### src/rtl/video_timing_pkg.sv
`default_nettype none
// ============================================================================
// Module      : video_timing_pkg
// Description : Shared widths, raster mode record and standard mode presets
//               for the reconfigurable video timing generator.
// Revision    : 1.0 - initial release
// ============================================================================
package video_timing_pkg;

    // Default counter / configuration field width.
    localparam int CNT_W_DEF = 12;

    // One axis of a raster mode: active, front porch, sync, back porch, polarity.
    typedef struct packed {
        logic [CNT_W_DEF-1:0] act;
        logic [CNT_W_DEF-1:0] fp;
        logic [CNT_W_DEF-1:0] sync;
        logic [CNT_W_DEF-1:0] bp;
        logic                 pol;
    } axis_mode_t;

    // Complete raster mode (horizontal and vertical axes).
    typedef struct packed {
        axis_mode_t h;
        axis_mode_t v;
    } mode_t;

    // SVGA 800x600 @ 60 Hz, positive syncs (reset-default mode).
    localparam mode_t MODE_800x600_60 = '{
        h: '{act: 12'd800, fp: 12'd40, sync: 12'd128, bp: 12'd88, pol: 1'b1},
        v: '{act: 12'd600, fp: 12'd1,  sync: 12'd4,   bp: 12'd23, pol: 1'b1}
    };

    // VGA 640x480 @ 60 Hz, negative syncs.
    localparam mode_t MODE_640x480_60 = '{
        h: '{act: 12'd640, fp: 12'd16, sync: 12'd96, bp: 12'd48, pol: 1'b0},
        v: '{act: 12'd480, fp: 12'd10, sync: 12'd2,  bp: 12'd33, pol: 1'b0}
    };

endpackage
`default_nettype wire

### src/rtl/video_axis_timer.sv
`default_nettype none
// ============================================================================
// Module      : video_axis_timer
// Description : One raster axis: position counter with wrap, plus registered
//               sync / blank decode of the position being entered.
// Revision    : 1.0 - initial release
// ============================================================================
module video_axis_timer #(
    parameter int   CNT_W    = 12,
    parameter int   RST_LAST = 0,
    parameter logic RST_POL  = 1'b1
) (
    input  logic             clk_i,
    input  logic             rst_ni,
    input  logic             step_i,
    input  logic [CNT_W-1:0] last_i,
    input  logic [CNT_W-1:0] dec_act_i,
    input  logic [CNT_W-1:0] dec_fp_i,
    input  logic [CNT_W-1:0] dec_sync_i,
    input  logic             dec_pol_i,
    output logic [CNT_W-1:0] pos_o,
    output logic             at_last_o,
    output logic             active_nxt_o,
    output logic             sync_o,
    output logic             blank_o
);

    logic [CNT_W-1:0] pos_q, pos_d;
    logic             sync_q, sync_d;
    logic             blank_q, blank_d;
    logic [CNT_W:0]   w_sync_beg, w_sync_end;
    logic             w_in_sync;

    // The wrap point always comes from the configuration of the running frame.
    assign at_last_o = (pos_q == last_i);

    // Sync window bounds, one bit wider so act+fp+sync cannot alias.
    assign w_sync_beg = {1'b0, dec_act_i} + {1'b0, dec_fp_i};
    assign w_sync_end = w_sync_beg + {1'b0, dec_sync_i};

    // Next position and the decode of that position, so outputs line up with it.
    always_comb begin
        pos_d = pos_q;
        if (step_i) begin
            pos_d = at_last_o ? '0 : pos_q + 1'b1;
        end
        w_in_sync    = ({1'b0, pos_d} >= w_sync_beg) && ({1'b0, pos_d} < w_sync_end);
        sync_d       = w_in_sync ? dec_pol_i : ~dec_pol_i;
        active_nxt_o = (pos_d < dec_act_i);
        blank_d      = ~active_nxt_o;
    end

    // Position and decoded outputs only move when the axis steps.
    always_ff @(posedge clk_i or negedge rst_ni) begin
        if (!rst_ni) begin
            pos_q   <= CNT_W'(RST_LAST);
            sync_q  <= ~RST_POL;
            blank_q <= 1'b1;
        end else if (step_i) begin
            pos_q   <= pos_d;
            sync_q  <= sync_d;
            blank_q <= blank_d;
        end
    end

    assign pos_o   = pos_q;
    assign sync_o  = sync_q;
    assign blank_o = blank_q;

endmodule
`default_nettype wire

### src/rtl/video_timing_gen_cfg.sv
`default_nettype none
// ============================================================================
// Module      : video_timing_gen_cfg
// Description : Runtime-reconfigurable raster timing generator. New modes are
//               validated, held pending and switched in on a frame boundary.
// Revision    : 1.0 - initial release
// ============================================================================
module video_timing_gen_cfg
    import video_timing_pkg::*;
#(
    parameter int   CNT_W  = CNT_W_DEF,
    parameter int   H_ACT  = int'(MODE_800x600_60.h.act),
    parameter int   H_FP   = int'(MODE_800x600_60.h.fp),
    parameter int   H_SYNC = int'(MODE_800x600_60.h.sync),
    parameter int   H_BP   = int'(MODE_800x600_60.h.bp),
    parameter int   V_ACT  = int'(MODE_800x600_60.v.act),
    parameter int   V_FP   = int'(MODE_800x600_60.v.fp),
    parameter int   V_SYNC = int'(MODE_800x600_60.v.sync),
    parameter int   V_BP   = int'(MODE_800x600_60.v.bp),
    parameter logic H_POL  = MODE_800x600_60.h.pol,
    parameter logic V_POL  = MODE_800x600_60.v.pol
) (
    input  logic             pixel_clk_i,
    input  logic             reset_ni,
    input  logic             en_i,
    input  logic [CNT_W-1:0] cfg_h_act_i,
    input  logic [CNT_W-1:0] cfg_h_fp_i,
    input  logic [CNT_W-1:0] cfg_h_sync_i,
    input  logic [CNT_W-1:0] cfg_h_bp_i,
    input  logic [CNT_W-1:0] cfg_v_act_i,
    input  logic [CNT_W-1:0] cfg_v_fp_i,
    input  logic [CNT_W-1:0] cfg_v_sync_i,
    input  logic [CNT_W-1:0] cfg_v_bp_i,
    input  logic             cfg_h_pol_i,
    input  logic             cfg_v_pol_i,
    input  logic             cfg_load_i,
    output logic             cfg_pending_o,
    output logic             cfg_err_o,
    output logic             h_sync_o,
    output logic             v_sync_o,
    output logic             de_o,
    output logic             hblank_o,
    output logic             vblank_o,
    output logic             line_start_o,
    output logic             frame_start_o,
    output logic [CNT_W-1:0] h_pos_o,
    output logic [CNT_W-1:0] v_pos_o
);

    typedef struct packed {
        logic [CNT_W-1:0] act;
        logic [CNT_W-1:0] fp;
        logic [CNT_W-1:0] sync;
        logic [CNT_W-1:0] bp;
        logic             pol;
    } axis_cfg_t;

    localparam axis_cfg_t C_RST_H = '{act: CNT_W'(H_ACT), fp: CNT_W'(H_FP),
                                      sync: CNT_W'(H_SYNC), bp: CNT_W'(H_BP), pol: H_POL};
    localparam axis_cfg_t C_RST_V = '{act: CNT_W'(V_ACT), fp: CNT_W'(V_FP),
                                      sync: CNT_W'(V_SYNC), bp: CNT_W'(V_BP), pol: V_POL};
    localparam int C_H_LAST = H_ACT + H_FP + H_SYNC + H_BP - 1;
    localparam int C_V_LAST = V_ACT + V_FP + V_SYNC + V_BP - 1;

    // Accept an axis only with non-zero active and sync and a total that fits
    // the counter. Two guard bits keep the four-term sum from wrapping.
    function automatic logic axis_ok(axis_cfg_t c);
        logic [CNT_W+1:0] tot;
        tot = {2'b00, c.act} + {2'b00, c.fp} + {2'b00, c.sync} + {2'b00, c.bp};
        return (c.act != '0) && (c.sync != '0) && (tot <= {2'b00, {CNT_W{1'b1}}});
    endfunction

    // Last counter value of an axis (total - 1); only used on validated configs.
    function automatic logic [CNT_W-1:0] axis_last(axis_cfg_t c);
        return c.act + c.fp + c.sync + c.bp - 1'b1;
    endfunction

    axis_cfg_t        cur_h_q, cur_v_q;
    axis_cfg_t        pnd_h_q, pnd_v_q;
    axis_cfg_t        w_req_h, w_req_v;
    axis_cfg_t        w_dec_h, w_dec_v;
    logic             pending_q, pending_d;
    logic             err_q;
    logic             de_q;
    logic             line_start_q;
    logic             frame_start_q;
    logic [CNT_W-1:0] w_h_last, w_v_last;
    logic             w_load_ok;
    logic             w_h_at_last, w_v_at_last;
    logic             w_boundary, w_apply;
    logic             w_h_act_nxt, w_v_act_nxt;
    logic             w_v_step;

    assign w_req_h = '{act: cfg_h_act_i, fp: cfg_h_fp_i, sync: cfg_h_sync_i,
                       bp: cfg_h_bp_i, pol: cfg_h_pol_i};
    assign w_req_v = '{act: cfg_v_act_i, fp: cfg_v_fp_i, sync: cfg_v_sync_i,
                       bp: cfg_v_bp_i, pol: cfg_v_pol_i};

    assign w_load_ok  = cfg_load_i && axis_ok(w_req_h) && axis_ok(w_req_v);
    assign w_h_last   = axis_last(cur_h_q);
    assign w_v_last   = axis_last(cur_v_q);
    assign w_boundary = en_i && w_h_at_last && w_v_at_last;
    assign w_apply    = w_boundary && pending_q;
    assign w_v_step   = en_i && w_h_at_last;

    // Pixel (0,0) of a switched frame is decoded with the incoming mode.
    assign w_dec_h = w_apply ? pnd_h_q : cur_h_q;
    assign w_dec_v = w_apply ? pnd_v_q : cur_v_q;

    // A load in the boundary cycle re-arms pending for the following frame.
    always_comb begin
        pending_d = pending_q;
        if (w_load_ok) begin
            pending_d = 1'b1;
        end else if (w_apply) begin
            pending_d = 1'b0;
        end
    end

    // Configuration registers, error pulse, data-enable and strobes.
    always_ff @(posedge pixel_clk_i or negedge reset_ni) begin
        if (!reset_ni) begin
            cur_h_q       <= C_RST_H;
            cur_v_q       <= C_RST_V;
            pnd_h_q       <= '0;
            pnd_v_q       <= '0;
            pending_q     <= 1'b0;
            err_q         <= 1'b0;
            de_q          <= 1'b0;
            line_start_q  <= 1'b0;
            frame_start_q <= 1'b0;
        end else begin
            if (w_load_ok) begin
                pnd_h_q <= w_req_h;
                pnd_v_q <= w_req_v;
            end
            if (w_apply) begin
                cur_h_q <= pnd_h_q;
                cur_v_q <= pnd_v_q;
            end
            pending_q     <= pending_d;
            err_q         <= cfg_load_i && !w_load_ok;
            line_start_q  <= w_v_step;
            frame_start_q <= w_boundary;
            if (en_i) begin
                de_q <= w_h_act_nxt && w_v_act_nxt;
            end
        end
    end

    video_axis_timer #(
        .CNT_W    (CNT_W),
        .RST_LAST (C_H_LAST),
        .RST_POL  (H_POL)
    ) u_h_axis (
        .clk_i        (pixel_clk_i),
        .rst_ni       (reset_ni),
        .step_i       (en_i),
        .last_i       (w_h_last),
        .dec_act_i    (w_dec_h.act),
        .dec_fp_i     (w_dec_h.fp),
        .dec_sync_i   (w_dec_h.sync),
        .dec_pol_i    (w_dec_h.pol),
        .pos_o        (h_pos_o),
        .at_last_o    (w_h_at_last),
        .active_nxt_o (w_h_act_nxt),
        .sync_o       (h_sync_o),
        .blank_o      (hblank_o)
    );

    video_axis_timer #(
        .CNT_W    (CNT_W),
        .RST_LAST (C_V_LAST),
        .RST_POL  (V_POL)
    ) u_v_axis (
        .clk_i        (pixel_clk_i),
        .rst_ni       (reset_ni),
        .step_i       (w_v_step),
        .last_i       (w_v_last),
        .dec_act_i    (w_dec_v.act),
        .dec_fp_i     (w_dec_v.fp),
        .dec_sync_i   (w_dec_v.sync),
        .dec_pol_i    (w_dec_v.pol),
        .pos_o        (v_pos_o),
        .at_last_o    (w_v_at_last),
        .active_nxt_o (w_v_act_nxt),
        .sync_o       (v_sync_o),
        .blank_o      (vblank_o)
    );

    assign cfg_pending_o = pending_q;
    assign cfg_err_o     = err_q;
    assign de_o          = de_q;
    assign line_start_o  = line_start_q;
    assign frame_start_o = frame_start_q;

endmodule
`default_nettype wire

### config.mk
export PLATFORM = ihp-sg13g2
export DESIGN_NAME = video_timing_gen_cfg
export DESIGN_NICKNAME = d
export VERILOG_FILES = /design/src/rtl/video_timing_pkg.sv /design/src/rtl/video_axis_timer.sv /design/src/rtl/video_timing_gen_cfg.sv
export SDC_FILE = /design/constraint.sdc
export NUM_CORES = 1
export LEC_CHECK = 0
export CORE_ASPECT_RATIO = 1.2
export CORE_UTILIZATION = 65
export CTS_CLUSTER_DIAMETER = 40
export DETAILED_ROUTE_END_ITERATION = 10
export DONT_BUFFER_PORTS = 1
export HOLD_SLACK_MARGIN = 0.06
export PLACE_DENSITY = 0.83
export RECOVER_POWER = 100
export SLEW_MARGIN = 20
export SYNTH_ARGS = -nofsm -noshare
export SYNTH_HDL_FRONTEND = slang
export SYNTH_SLANG_ARGS = --single-unit
### constraint.sdc
create_clock -name pixel_clk_i -period 5.95 [get_ports pixel_clk_i]
set_input_delay 0.595 -clock pixel_clk_i [delete_from_list [all_inputs] [get_ports pixel_clk_i]]
set_output_delay 0.595 -clock pixel_clk_i [all_outputs]
set_load 0.05 [all_outputs]
# Word-level counts from Yosys, hierarchy flattened
# Index checks and enable logic that the tools add are counted.
# totals
elab_cells	94
in_bits	102
mem_bits_rw	0
n_memories	0
romBits	0
latchBits	0
out_inout_bits	33
reg_bits	229
# classes
reduce_logical	19
n_bitwise	4
magnitude_cmp	8
shifts	0
n_mul	0
n_eq_ne	2
mux	10
n_addsub	20
n_div	0
# op_table
cell	count
49-bit two-way mux	2
12-bit adder	6
12-bit by 12-bit adder with 13-bit output	4
12-bit two-way mux	4
12-bit nonzero test	4
13-bit by 12-bit adder with 14-bit output	2
14-bit by 12-bit adder with 14-bit output	2
14-bit by 12-bit less-or-equal comparator with 1-bit output (second input constant)	2
13-bit by 12-bit adder with 13-bit output	2
12-bit by 13-bit >= comparator with 1-bit output	2
12-bit by 13-bit less-than comparator with 1-bit output	2
12-bit by 1-bit adder with 12-bit output (second input constant)	2
12-bit == test	2
12-bit less-than comparator	2
12-bit by 1-bit subtractor with 12-bit output (second input constant)	2
1-bit logical AND	13
1-bit two-way mux	4
1-bit NOT	4
2-bit nonzero test	1
1-bit logical NOT	1

# Logic depth before layout (Yosys ltp)
# Gate-level depths: netlist (run 1).
# depth
ltp_word	14
depth_mapped	40
ltp_nobuf	28

# Cells and area by module
# A second synthesis (run 1) with hierarchy kept.
# unflattened
cells_unflattened	2477
area_unflattened_um2	34834.5
# by_module_without_submodules
module	n_inst	area_each_um2	cells_each
video_timing_gen_cfg	1	24047.3	1518
video_axis_timer at u_h_axis	1	5658.6	500
video_axis_timer at u_v_axis	1	5128.6	459

# Worst setup path after synthesis (run 1)
# Ideal clock, no wire load.
# synth_path
path_kind	flip-flop to flip-flop
startpoint	reg cur_h_q[5] in the netlist's numbering
endpoint	reg u_h_axis.sync_q, in the netlist u_h_axis.sync_o
t_arrival_ns	4.441
path_stages_with_launch	36
setup_slack_ns	1.383
setup_ns	0.126
path_cell_list	dfrbpq_1 -> xnor2_1 -> buf_1 -> mux2_1 -> nor4_1 -> xor2_1 -> buf_2 -> nand2_1 -> and4_1 -> buf_2 -> a221oi_1 -> buf_4 -> o21ai_1 -> o21ai_1 -> mux2_1 -> buf_2 -> or4_1 -> buf_4 -> nor2_1 -> buf_4 -> mux2_1 -> buf_4 -> xnor2_1 -> xnor2_1 -> a221oi_1 -> buf_2 -> nand4_1 -> a221oi_1 -> o21ai_1 -> o21ai_1 -> a21o_2 -> nand3_1 -> or3_1 -> o21ai_1 -> or4_1 -> nand3_1
# synth_via
elab_chain_len	12
word_cells_on_any_way	16
cone_classes	add/sub (4); order compare (2); eq/ne (1); mux (4); bitwise (1); reduce/logical (4)
# synth_rtl
element	line	source
start, declared	video_timing_gen_cfg.sv:78	axis_cfg_t cur_h_q, cur_v_q;
start signal, assigned	video_timing_gen_cfg.sv:138	cur_h_q <= pnd_h_q;
12-bit adder (*)	video_timing_gen_cfg.sv:75	return c.act + c.fp + c.sync + c.bp - 1'b1;
12-bit by 1-bit subtractor with 12-bit output (*)	video_timing_gen_cfg.sv:75	
12-bit == test (*)	video_axis_timer.sv:35	assign at_last_o = (pos_q == last_i);
1-bit logical AND (*) (2 in series)	video_timing_gen_cfg.sv:102	assign w_boundary = en_i && w_h_at_last && w_v_at_last;
1-bit logical AND (*)	video_timing_gen_cfg.sv:103	assign w_apply = w_boundary && pending_q;
49-bit two-way mux (*)	-	
named net u_h_axis.dec_act_i[6]	video_axis_timer.sv:17	input logic [CNT_W-1:0] dec_act_i,
12-bit by 12-bit adder with 13-bit output (*)	video_axis_timer.sv:38	assign w_sync_beg = {1'b0, dec_act_i} + {1'b0, dec_fp_i};
13-bit by 12-bit adder with 13-bit output	video_axis_timer.sv:39	assign w_sync_end = w_sync_beg + {1'b0, dec_sync_i};
12-bit by 13-bit less-than comparator with 1-bit output	video_axis_timer.sv:47	w_in_sync = ({1'b0, pos_d} >= w_sync_beg) && ({1'b0, pos_d} < w_sync_end);
1-bit logical AND (*)	video_axis_timer.sv:47	
1-bit two-way mux (*)	video_axis_timer.sv:48	sync_d = w_in_sync ? dec_pol_i : ~dec_pol_i;
end signal, assigned	video_axis_timer.sv:57	sync_q <= ~RST_POL;
end signal, assigned	video_axis_timer.sv:61	sync_q <= sync_d;
end, declared	video_axis_timer.sv:29	logic sync_q, sync_d;
# The timed path passes the listed nets; every way through them passes the cells marked *.
# A chain may end at the register's enable or synchronous reset.

# Final worst setup path (run 1)
# layout_path
startpoint	reg cur_h_q[2] in the netlist's numbering
endpoint	reg u_h_axis.sync_q, in the netlist u_h_axis.sync_o
# layout_via
elab_chain_len	12
word_cells_on_any_way	16
cone_classes	add/sub (4); order compare (2); eq/ne (1); mux (4); bitwise (1); reduce/logical (4)
# layout_rtl
element	line
12-bit adder (*)	video_timing_gen_cfg.sv:75
12-bit by 1-bit subtractor with 12-bit output (*)	video_timing_gen_cfg.sv:75
12-bit == test (*)	video_axis_timer.sv:35
1-bit logical AND (2 in series)	video_timing_gen_cfg.sv:102
1-bit logical AND	video_timing_gen_cfg.sv:103
49-bit two-way mux	-
12-bit by 12-bit adder with 13-bit output	video_axis_timer.sv:38
13-bit by 12-bit adder with 13-bit output	video_axis_timer.sv:39
12-bit by 13-bit less-than comparator with 1-bit output	video_axis_timer.sv:47
1-bit logical AND	video_axis_timer.sv:47
1-bit two-way mux (*)	video_axis_timer.sv:48
# Mark *: on every way between the ends. The rest lies on a longest branch, timed or not.

==> results.py, run 1 <==
metrics = {
    "outcome": {
        "status": "finished, final reports clean",
    },
    "yosys": {
        "synth_top_area_cell": "dfrbpq_1",
        "synth.area.top_cells": "dfrbpq_1, xnor2_1, mux2_1",
        "syn_area_sq_mm": 0.0368,
        "postSynthCellCount": 2713,
        "postSynthNetCount": 2815,
        "netlist.area_leader.share_pct": 30.5,
        "ys_seq_area_share_pct": 30.5,
        "ys.warnings.count": 1,
        "syn_avg_cell_area_sq_um": 13.6,
        "ys_types": 36,
        "synth-seq-cells": 229,
    },
    "worst_setup_path": {
        "crit_required_ns": 6.16,
        "cpPeakStageDelay_ns": 0.28,
        "r2r_cells": 29,
        "path_class": "register to register",
        "arrival_ns": 5.91,
        "reg2reg_to": "u_h_axis.sync_o",
        "cp_common_cell": "o21ai_1",
        "crit_slowest_cell": "xnor2_1",
        "startpoint": "cur_h_q[2]",
        "r2r-start": "cur_h_q[2]",
        "end_kind": "register",
        "start_kind": "register",
        "crit_fanout": 8,
        "reg2reg_slack_ns": 0.24,
    },
    "global_route": {
        "grt_use_total_pct": 13.9,
        "grt_pass1_vias": 17415,
        "grt_pass1_wl_microns": 123000,
        "grt-ovfl-total": 0,
        "antenna_found_initial": 0,
        "grt_max_degree": 230,
    },
    "die": {
        "initial_core_util_pct": 66.1,
        "die_area_sq_mm": 0.0746,
        "rows": 68,
        "ios": 135,
        "die_y_microns": 296,
        "n_tap_cell": 0,
        "coreArea_sq_mm": 0.0556,
        "die_w_microns": 252,
    },
    "power_and_ir_drop": {
        "leakage_nw": 1380,
        "power.switching_mw": 1.36,
        "ir_drop_mv": 3.88,
        "pwr-share-seq_pct": 46.6,
        "swShare_pct": 23.1,
        "p_clk_share_pct": 37.9,
        "powerDensity_mw_per_mm2": 157,
        "power.internal_mw": 4.54,
        "comb_power_share_pct": 15.5,
    },
    "sta": {
        "drv_slew": 0,
        "final.setup.tns_ns": 0,
        "fin_crit_ns": 5.71,
        "min_period_over_period_pct": 95.9,
        "setup-violations-final": 0,
        "drv_fanout": 0,
        "fmax_ghz": 0.175,
        "hold_violations": 0,
        "rsz0062_at_grt": "true",
        "fin_skew_ns": 0.0100,
        "slew_headroom_pct": 70.4,
        "worst_pin_slew_ns": 0.742,
    },
    "flow_run": {
        "drv_cap": 0,
    },
    "place": {
        "numPortBuffers": 0,
        "gp_congestion": 0.566,
        "dp.final_hpwl_microns": 63200,
    },
    "layout": {
        "nets": 2601,
        "area_delta_synth_final_pct": 2.53,
        "regArea_sq_mm": 0.0112,
        "fin_util_pct": 67.8,
        "diodes": 0,
        "drive_gt1_share_pct": 4.50,
        "fillers": 2610,
        "multi_input_area_sq_mm": 0.0220,
    },
    "routing": {
        "dr.first_iter.drc_count": 1853,
        "highest_layer": "Metal5",
        "drc": 0,
        "wl_metal4_microns": 8400,
        "wl_per_cell_microns": 32.2,
        "detail-route-antenna-nets": 0,
        "viasPerCell": 7.46,
        "vias": 18884,
        "dr.pass1.iters": 5,
        "wl_microns": 81500,
        "wl_metal2_microns": 38700,
        "dr_wl_metal3_microns": 34100,
    },
    "clock_network": {
        "cts_resized": 0,
        "clkLatencyLatePin_ns": 0.33,
        "cts_root_buf": "buf_8",
        "cts_buffer_depth": 3,
        "clk_pin_slew_worst_paths_ns": 0.03,
        "cts_inserted_buffers": 55,
        "cts.sinks": 229,
        "tritoncts": "done",
        "ctsHoldBuffers": 0,
        "cts_max_level": 3,
    },
    "worst_hold_path": {
        "hp-class": "register to register",
        "holdPathStages": 1,
        "hold_path_end": "cur_v_q[5]",
        "min_from": "pnd_v_q[5]",
    },
}
## synth_stat cells
cell type    n
and2_1      84
nor2b_1     28
buf_2       45
or3_1       23
a221oi_1    67
a21o_2       1
nor2b_2      1
nand2b_1    47
and3_1      16
nor3_1      53
inv_4        1
xnor2_1    248
nand2_1    209
a21oi_1    173
nor4_1      32
or4_1       14
inv_2        1
xor2_1      85
nand3_1     68
buf_8        4
mux2_1     176
dfrbpq_1   229
buf_4       13
nor4_2       9
nor2_1     215
and4_1       9
nor3_2       2
buf_1      304
o21ai_1    230
a21o_1      59
inv_1      120
nand3b_1    15
nand4_1     31
a21oi_2      5
a22oi_1     45
or2_1       51
## power by group through the flow
| stage | clock network (mW) | logic (mW) | registers (mW) |
|---|---|---|---|
| after global placement | 0 | 0.857 | 2.76 |
| final | 2.24 | 0.915 | 2.75 |
| after CTS | 2.23 | 0.900 | 2.76 |
| after detailed placement | 0 | 0.892 | 2.77 |
| after global routing | 2.30 | 0.998 | 2.79 |
| after floorplan | 0 | 0.825 | 2.62 |
## cells by family (layout without fill, tap and decap cells)
family                 count (synthesis)  count (layout)  share of synthesized area, %
AO/OA/AOI/OAI                        580             580                          16.2
XOR/XNOR                             333             333                          13.1
buffers and inverters                488             308                          9.70
flip-flops                           229             229                          30.5
multiplexers                         176             176                          8.68
AND/OR/NAND/NOR                      907             907                          21.8
## metal layers
layer,vias to the layer above,track usage (%)
Metal5,-,0
Metal3,1148,20.5
Metal2,8842,34.8
Metal4,21,1.88
Metal1,8873,-
## state kept, by name, indices dropped and copies added (netlist names), 12 cells and up
signal and cells:
u_h_axis.pos_o 12, pnd_h_q 49, u_v_axis.pos_o 12, cur_h_q 49, cur_v_q 49, pnd_v_q 49
## repair_timing
item,4_1_cts,5_1_grt
setup buffers,4,9
endpoints found under the setup margin,1,2
pin swaps,0,5
## area by class of cell
class | count | area share (%)
sequential | 229 | 29.7
clock buffer | 72 | 7.85
timing repair buffer | 95 | 1.90
multi-input combinational | 1996 | 58.3
inverter | 122 | 1.78
clock inverter | 19 | 0.399
## worst max-delay path, delay by kind of cell (launching register included)
kind            cells  cell delay [ns]
compound gates     13             2.15
xor+xnor            2             0.55
buf+inv             3             0.65
flops               1             0.23
mux                 1             0.21
simple gates       10             1.80
## placed cells by master, fill, tap and decap left out, types with 6 or more instances in the layout
master / Yosys / final
a22oi_1: 45 / 45
a21o_1: 59 / 59
nand2_1: 209 / 209
nand3b_1: 15 / 15
nand2b_1: 47 / 47
o21ai_1: 230 / 230
buf_16: 0 / 58
buf_2: 45 / 8
nand4_1: 31 / 31
mux2_1: 176 / 176
inv_4: 1 / 8
and2_1: 84 / 84
buf_1: 304 / 85
and4_1: 9 / 9
and3_1: 16 / 16
nand3_1: 68 / 68
xnor2_1: 248 / 248
or3_1: 23 / 23
nor4_1: 32 / 32
nor2_1: 215 / 215
inv_1: 120 / 127
or4_1: 14 / 14
inv_2: 1 / 6
a221oi_1: 67 / 67
buf_8: 4 / 14
dfrbpq_1: 229 / 229
nor2b_1: 28 / 28
nor3_1: 53 / 53
xor2_1: 85 / 85
nor4_2: 9 / 9
or2_1: 51 / 51
a21oi_1: 173 / 173
## worst max-delay path by stage
stage,slack (ns),endpoint
floorplan,1.38,u_h_axis.sync_o
global placement,0.48,u_v_axis.sync_o
detailed placement,0.01,u_v_axis.sync_o
CTS,0.19,u_h_axis.sync_o
global route,-0.07,u_h_axis.sync_o
finish,0.24,u_h_axis.sync_o
## through the flow
stage | total power, mW | cells | hold WS, ns | area, sq um | setup slack, ns
floorplan | 3.45 | 2713 | 0.257 | 36800 | 1.38
finish | 5.91 | 2533 | 0.291 | 37700 | 0.244
global placement | 3.62 | 2429 | 0.279 | 34500 | 0.484
CTS | 5.89 | 2524 | 0.293 | 37700 | 0.193
global route | 6.09 | 2533 | 0.302 | 37700 | -0.0703
detailed placement | 3.66 | 2429 | 0.281 | 34500 | 0.0137
No activity file was read; power rests on OpenSTA's default activity.
==> run 2, diff against run 1 <==
--- a/config.mk
+++ b/config.mk
@@ -5,7 +5,7 @@
 export SDC_FILE = /design/constraint.sdc
 export NUM_CORES = 1
 export LEC_CHECK = 0
-export CORE_ASPECT_RATIO = 1.2
+export CORE_ASPECT_RATIO = 0.6
 export CORE_UTILIZATION = 65
 export CTS_CLUSTER_DIAMETER = 40
 export DETAILED_ROUTE_END_ITERATION = 10
==> results.py, run 2 (synthesis results as in run 1) <==
metrics = {
    "layout": {
        "fin_cells": 2527,
        "final_cell_mix": "xnor2_1, o21ai_1, dfrbpq_1",
        "nets": 2595,
        "layout_commonest_cell": "xnor2_1",
        "drive_gt1_share_pct": 4.47,
        "area_delta_synth_final_pct": 2.49,
        "diodes": 0,
    },
    "routing": {
        "viasPerCell": 7.38,
        "detail-route-antenna-nets": 0,
        "drc": 0,
        "wl_per_cell_microns": 34.4,
        "dr.first_iter.drc_count": 1533,
        "vias": 18659,
        "dr.pass1.iters": 5,
        "wl_microns": 86900,
    },
    "worst_setup_path": {
        "end_kind": "register",
        "crit_slowest_cell": "buf_1",
        "arrival_ns": 5.85,
        "reg2reg_to": "u_h_axis.sync_o",
        "crit_required_ns": 6.10,
        "path_class": "register to register",
        "reg2reg_slack_ns": 0.24,
        "cpPeakStageDelay_ns": 0.33,
        "crit_fanout": 8,
        "r2r-start": "cur_h_q[5]",
        "start_kind": "register",
        "r2r_cells": 31,
    },
    "die": {
        "ios": 135,
        "coreArea_sq_mm": 0.0557,
        "n_tap_cell": 0,
        "rows": 48,
        "die_y_microns": 219,
        "die_w_microns": 342,
        "initial_core_util_pct": 66.1,
        "die_area_sq_mm": 0.0750,
    },
    "sta": {
        "slew_headroom_pct": 60.4,
        "rsz0062_at_grt": "true",
        "worst_pin_slew_ns": 0.992,
        "min_period_over_period_pct": 95.9,
        "hold_ws_ns": 0.286,
        "drv_slew": 0,
        "fmax_ghz": 0.175,
        "layout_setup_ws_ns": 0.245,
        "setup-violations-final": 0,
        "fin_crit_ns": 5.71,
        "drv_fanout": 0,
        "hold_violations": 0,
        "fin_skew_ns": 0.00844,
    },
    "place": {
        "numPlacedInstances": 2432,
        "numPortBuffers": 0,
        "post-place-ws_ns": -0.0138,
        "gp_congestion": 0.581,
        "dp.final_hpwl_microns": 67900,
    },
    "clock_network": {
        "tritoncts": "done",
        "ctsHoldBuffers": 0,
        "cts.sinks": 229,
        "cts_max_level": 3,
        "cts_root_buf": "buf_16",
        "cts_buffer_depth": 3,
        "clkLatencyLatePin_ns": 0.28,
        "cts_inserted_buffers": 50,
        "clk_pin_slew_worst_paths_ns": 0.03,
    },
    "worst_hold_path": {
        "hp-class": "register to register",
        "hold_path_end": "cur_h_q[5]",
        "min_from": "pnd_h_q[5]",
        "holdPathStages": 1,
    },
    "power_and_ir_drop": {
        "power.switching_mw": 1.41,
        "comb_power_share_pct": 15.9,
        "p_clk_share_pct": 37.7,
        "powerDensity_mw_per_mm2": 158,
        "pwr-share-seq_pct": 46.4,
        "leakage_nw": 1380,
        "swShare_pct": 23.7,
        "power_mw": 5.95,
        "ir_drop_mv": 2.23,
        "power.internal_mw": 4.54,
    },
    "flow_run": {
        "drv_cap": 0,
    },
    "global_route": {
        "grt-ovfl-total": 0,
        "grt_pass1_vias": 18003,
        "grt_max_degree": 230,
        "antenna_found_initial": 0,
        "grt_use_total_pct": 14.7,
        "grt_pass1_wl_microns": 130000,
    },
    "outcome": {
        "status": "finished, final reports clean",
    },
}
run 2: changes by cell type in the layout (fill, tap and decap cells not counted), sizes merged:
cell  before  now
inv      141  140
buf      167  162
run 2: repair_timing:
item                                   in CTS  in global routing
setup endpoints to repair                   1                  2
resized for setup                           0                  5
setup buffers                               3                  6
pin swaps                                   1                  4
endpoints found under the hold margin       0                  0
cloned                                      0                  0
run 2: critical path, delay by kind of cell (launching register included):
family          cells  cell delay, ns
compound gates      9            1.43
xor+xnor            3            0.83
buf+inv             5            0.96
flops               1            0.20
mux                 2            0.39
simple gates       12            1.76
run 2: worst max path at each step:
| stage | start | to | slack (ns) |
|---|---|---|---|
| floorplan | cur_h_q[5] | u_h_axis.sync_o | 1.38 |
| global placement | cur_h_q[5] | u_v_axis.sync_o | 0.46 |
| detailed placement | cur_h_q[17] | u_h_axis.sync_o | -0.01 |
| CTS | cur_v_q[26] | u_v_axis.sync_o | 0.11 |
| global route | cur_v_q[9] | u_v_axis.sync_o | -0.06 |
| finish | cur_h_q[5] | u_h_axis.sync_o | 0.24 |
run 2: power groups by stage:
stage | sequential [mW] | clock, mW | combinational, mW
after floorplan | 2.62 | 0 | 0.825
after global placement | 2.76 | 0 | 0.865
after detailed placement | 2.77 | 0 | 0.904
after CTS | 2.76 | 2.23 | 0.920
after global routing | 2.79 | 2.30 | 1.02
final | 2.76 | 2.24 | 0.943
run 2: layer usage:
| metal | vias to the layer above | global-route usage, % | routed length (microns) |
|---|---|---|---|
| Metal5 | - | 0.260 | 685 |
| Metal4 | 55 | 0.450 | 5210 |
| Metal3 | 980 | 27.1 | 43700 |
| Metal2 | 8776 | 31.2 | 37300 |
| Metal1 | 8848 | - | - |
run 2: area by class of cell:
class	instances	area, sq um
Clock inverter	18	156
Inverter	122	671
Timing Repair Buffer	94	711
Sequential cell	229	11200
Fill cell	2584	17900
Multi-Input combinational cell	1996	22000
Clock buffer	68	2930
run 2: metrics by stage:
step	area, sq um	TNS, ns	utilization [%]
floorplan	36800	0	-
global placement	34500	0	62.1
detailed placement	34500	-0.0138	62.1
CTS	37700	0	67.7
global route	37700	-0.111	67.8
finish	37700	0	67.8
==> run 3, diff against run 2 <==
--- a/config.mk
+++ b/config.mk
@@ -6,12 +6,12 @@
 export NUM_CORES = 1
 export LEC_CHECK = 0
 export CORE_ASPECT_RATIO = 0.6
-export CORE_UTILIZATION = 65
+export CORE_UTILIZATION = 55
 export CTS_CLUSTER_DIAMETER = 40
 export DETAILED_ROUTE_END_ITERATION = 10
 export DONT_BUFFER_PORTS = 1
 export HOLD_SLACK_MARGIN = 0.06
-export PLACE_DENSITY = 0.83
+export PLACE_DENSITY = 0.72
 export RECOVER_POWER = 100
 export SLEW_MARGIN = 20
 export SYNTH_ARGS = -nofsm -noshare
==> constraint.sdc (replaced) <==
create_clock -name pixel_clk_i -period 5.95 [get_ports pixel_clk_i]
set_input_delay 0.595 -clock pixel_clk_i [delete_from_list [all_inputs] [get_ports pixel_clk_i]]
set_output_delay 0.595 -clock pixel_clk_i [all_outputs]
set_load 0.1 [all_outputs]
==> results.py, run 3 (synthesis results as in run 1) <==
metrics = {
    "outcome": {
        "status": "finished, final reports clean",
    },
    "clock_network": {
        "cts_buffer_depth": 3,
        "cts.sinks": 229,
        "cts_root_buf": "buf_16",
        "cts_max_level": 3,
        "ctsHoldBuffers": 0,
        "tritoncts": "done",
        "cts_inserted_buffers": 48,
        "clkLatencyLatePin_ns": 0.28,
        "clk_pin_slew_worst_paths_ns": 0.02,
    },
    "sta": {
        "fin_crit_ns": 5.66,
        "slew_headroom_pct": 69.4,
        "fin_skew_ns": 0.0115,
        "setup-violations-final": 0,
        "min_period_over_period_pct": 95.1,
        "hold_ws_ns": 0.270,
        "fmax_ghz": 0.177,
        "drv_slew": 0,
        "drv_fanout": 0,
        "worst_pin_slew_ns": 0.767,
        "hold_violations": 0,
    },
    "place": {
        "dp.final_hpwl_microns": 65900,
        "numPortBuffers": 0,
        "gp_congestion": 0.515,
        "numPlacedInstances": 2436,
    },
    "layout": {
        "nets": 2609,
        "drive_gt1_share_pct": 4.07,
        "fillers": 3532,
        "layout_commonest_cell": "xnor2_1",
        "diodes": 0,
        "area_delta_synth_final_pct": 1.42,
        "final_cell_mix": "xnor2_1, o21ai_1, dfrbpq_1",
        "fin_cells": 2528,
    },
    "worst_setup_path": {
        "cp_common_cell": "o21ai_1",
        "start_kind": "register",
        "path_class": "register to register",
        "crit_slowest_cell": "o21ai_1",
        "crit_required_ns": 6.09,
        "arrival_ns": 5.80,
        "cpPeakStageDelay_ns": 0.37,
        "end_kind": "register",
        "crit_fanout": 7,
    },
    "routing": {
        "wl_microns": 82800,
        "drc": 0,
        "dr.first_iter.drc_count": 1071,
        "dr.pass1.iters": 5,
        "dr_wl_metal3_microns": 41900,
        "wl_metal2_microns": 37500,
        "detail-route-antenna-nets": 0,
        "vias": 17999,
        "wl_metal4_microns": 3320,
        "wl_per_cell_microns": 32.8,
        "viasPerCell": 7.12,
    },
    "global_route": {
        "grt_use_total_pct": 12.2,
        "grt_pass1_wl_microns": 125000,
        "grt_max_degree": 230,
        "antenna_found_initial": 0,
        "grt-ovfl-total": 0,
        "grt_pass1_vias": 17938,
    },
    "power_and_ir_drop": {
        "ir_drop_mv": 2.11,
        "power_mw": 5.65,
        "powerDensity_mw_per_mm2": 151,
        "leakage_nw": 1980,
    },
    "die": {
        "die_w_microns": 369,
        "rows": 52,
        "ios": 135,
        "die_y_microns": 235,
        "die_area_sq_mm": 0.0868,
        "coreArea_sq_mm": 0.0656,
        "initial_core_util_pct": 56.1,
        "n_tap_cell": 0,
    },
    "worst_hold_path": {
        "hp-class": "register to register",
    },
    "flow_run": {
        "drv_cap": 0,
    },
}
[run 3: changes by cell type in the layout (fill, tap and decap cells not counted), sizes merged]
cell and change:
buf +4, inv -3
[run 3: path summary, 6_finish.rpt]
| path | from | to | slack, ns | depth (start not counted) |
|---|---|---|---|---|
| worst max-delay path | cur_h_q[17] | u_h_axis.sync_o | 0.29 | 28 |
| worst min-delay path | pnd_v_q[5] | cur_v_q[5] | 0.27 | 1 |
| min in group asynchronous | reset_ni | pnd_h_q[43] | 0.47 | 0 |
| max in group asynchronous | reset_ni | u_h_axis.pos_o[1] | 5.24 | 0 |
| worst min register to register | pnd_v_q[5] | cur_v_q[5] | 0.27 | 1 |
| worst max register to register | cur_h_q[17] | u_h_axis.sync_o | 0.29 | 28 |
[run 3: area by class of cell]
type | count | area (sq um) | area share [%]
clock buffer | 56 | 2450 | 6.57
multi-input combinational | 1996 | 22000 | 59.0
inverter | 122 | 671 | 1.80
clock inverter | 15 | 122 | 0.326
sequential | 229 | 11200 | 30.1
timing repair buffer | 110 | 818 | 2.19
[run 3: report_power, final]
group | switching (mW) | internal, mW | total, mW
Combinational | 0.534 | 0.428 | 0.962
Sequential | 0.241 | 2.52 | 2.76
Clock | 0.592 | 1.33 | 1.93
[run 3: metrics by stage]
step / area [sq um] / util, % / setup WS, ns / setup TNS [ns]
after CTS: 37100 / 56.6 / 0.0963 / 0
after floorplan: 36800 / - / 1.38 / 0
after global placement: 34600 / 52.7 / 0.329 / 0
after detailed placement: 34600 / 52.7 / 0.122 / 0
final: 37300 / 56.9 / 0.292 / 0
after global routing: 37300 / 56.9 / -0.0134 / -0.0134
[run 3: critical path: cells and delay by family (launching register included)]
kind | cells | cell delay, ns
AOI/OAI and AO/OA | 10 | 2.09
and+or+nand+nor | 9 | 1.48
xor gates and xnor gates | 5 | 0.90
muxes | 2 | 0.49
buffers and inverters | 2 | 0.35
DFF | 1 | 0.21
[run 3: what timing repair did]
action / CTS / global route
setup buffers: 0 / 21
resized for setup: 0 / 5
endpoints found under the setup margin: 0 / 4
[run 3: metal layers]
| layer | track usage, % | up-vias | share of wire, % |
|---|---|---|---|
| Metal5 | 0 | - | 0.21 |
| Metal4 | 0.303 | 27 | 4.0 |
| Metal3 | 22.5 | 639 | 51 |
| Metal2 | 26.3 | 8460 | 45 |
| Metal1 | - | 8873 | - |
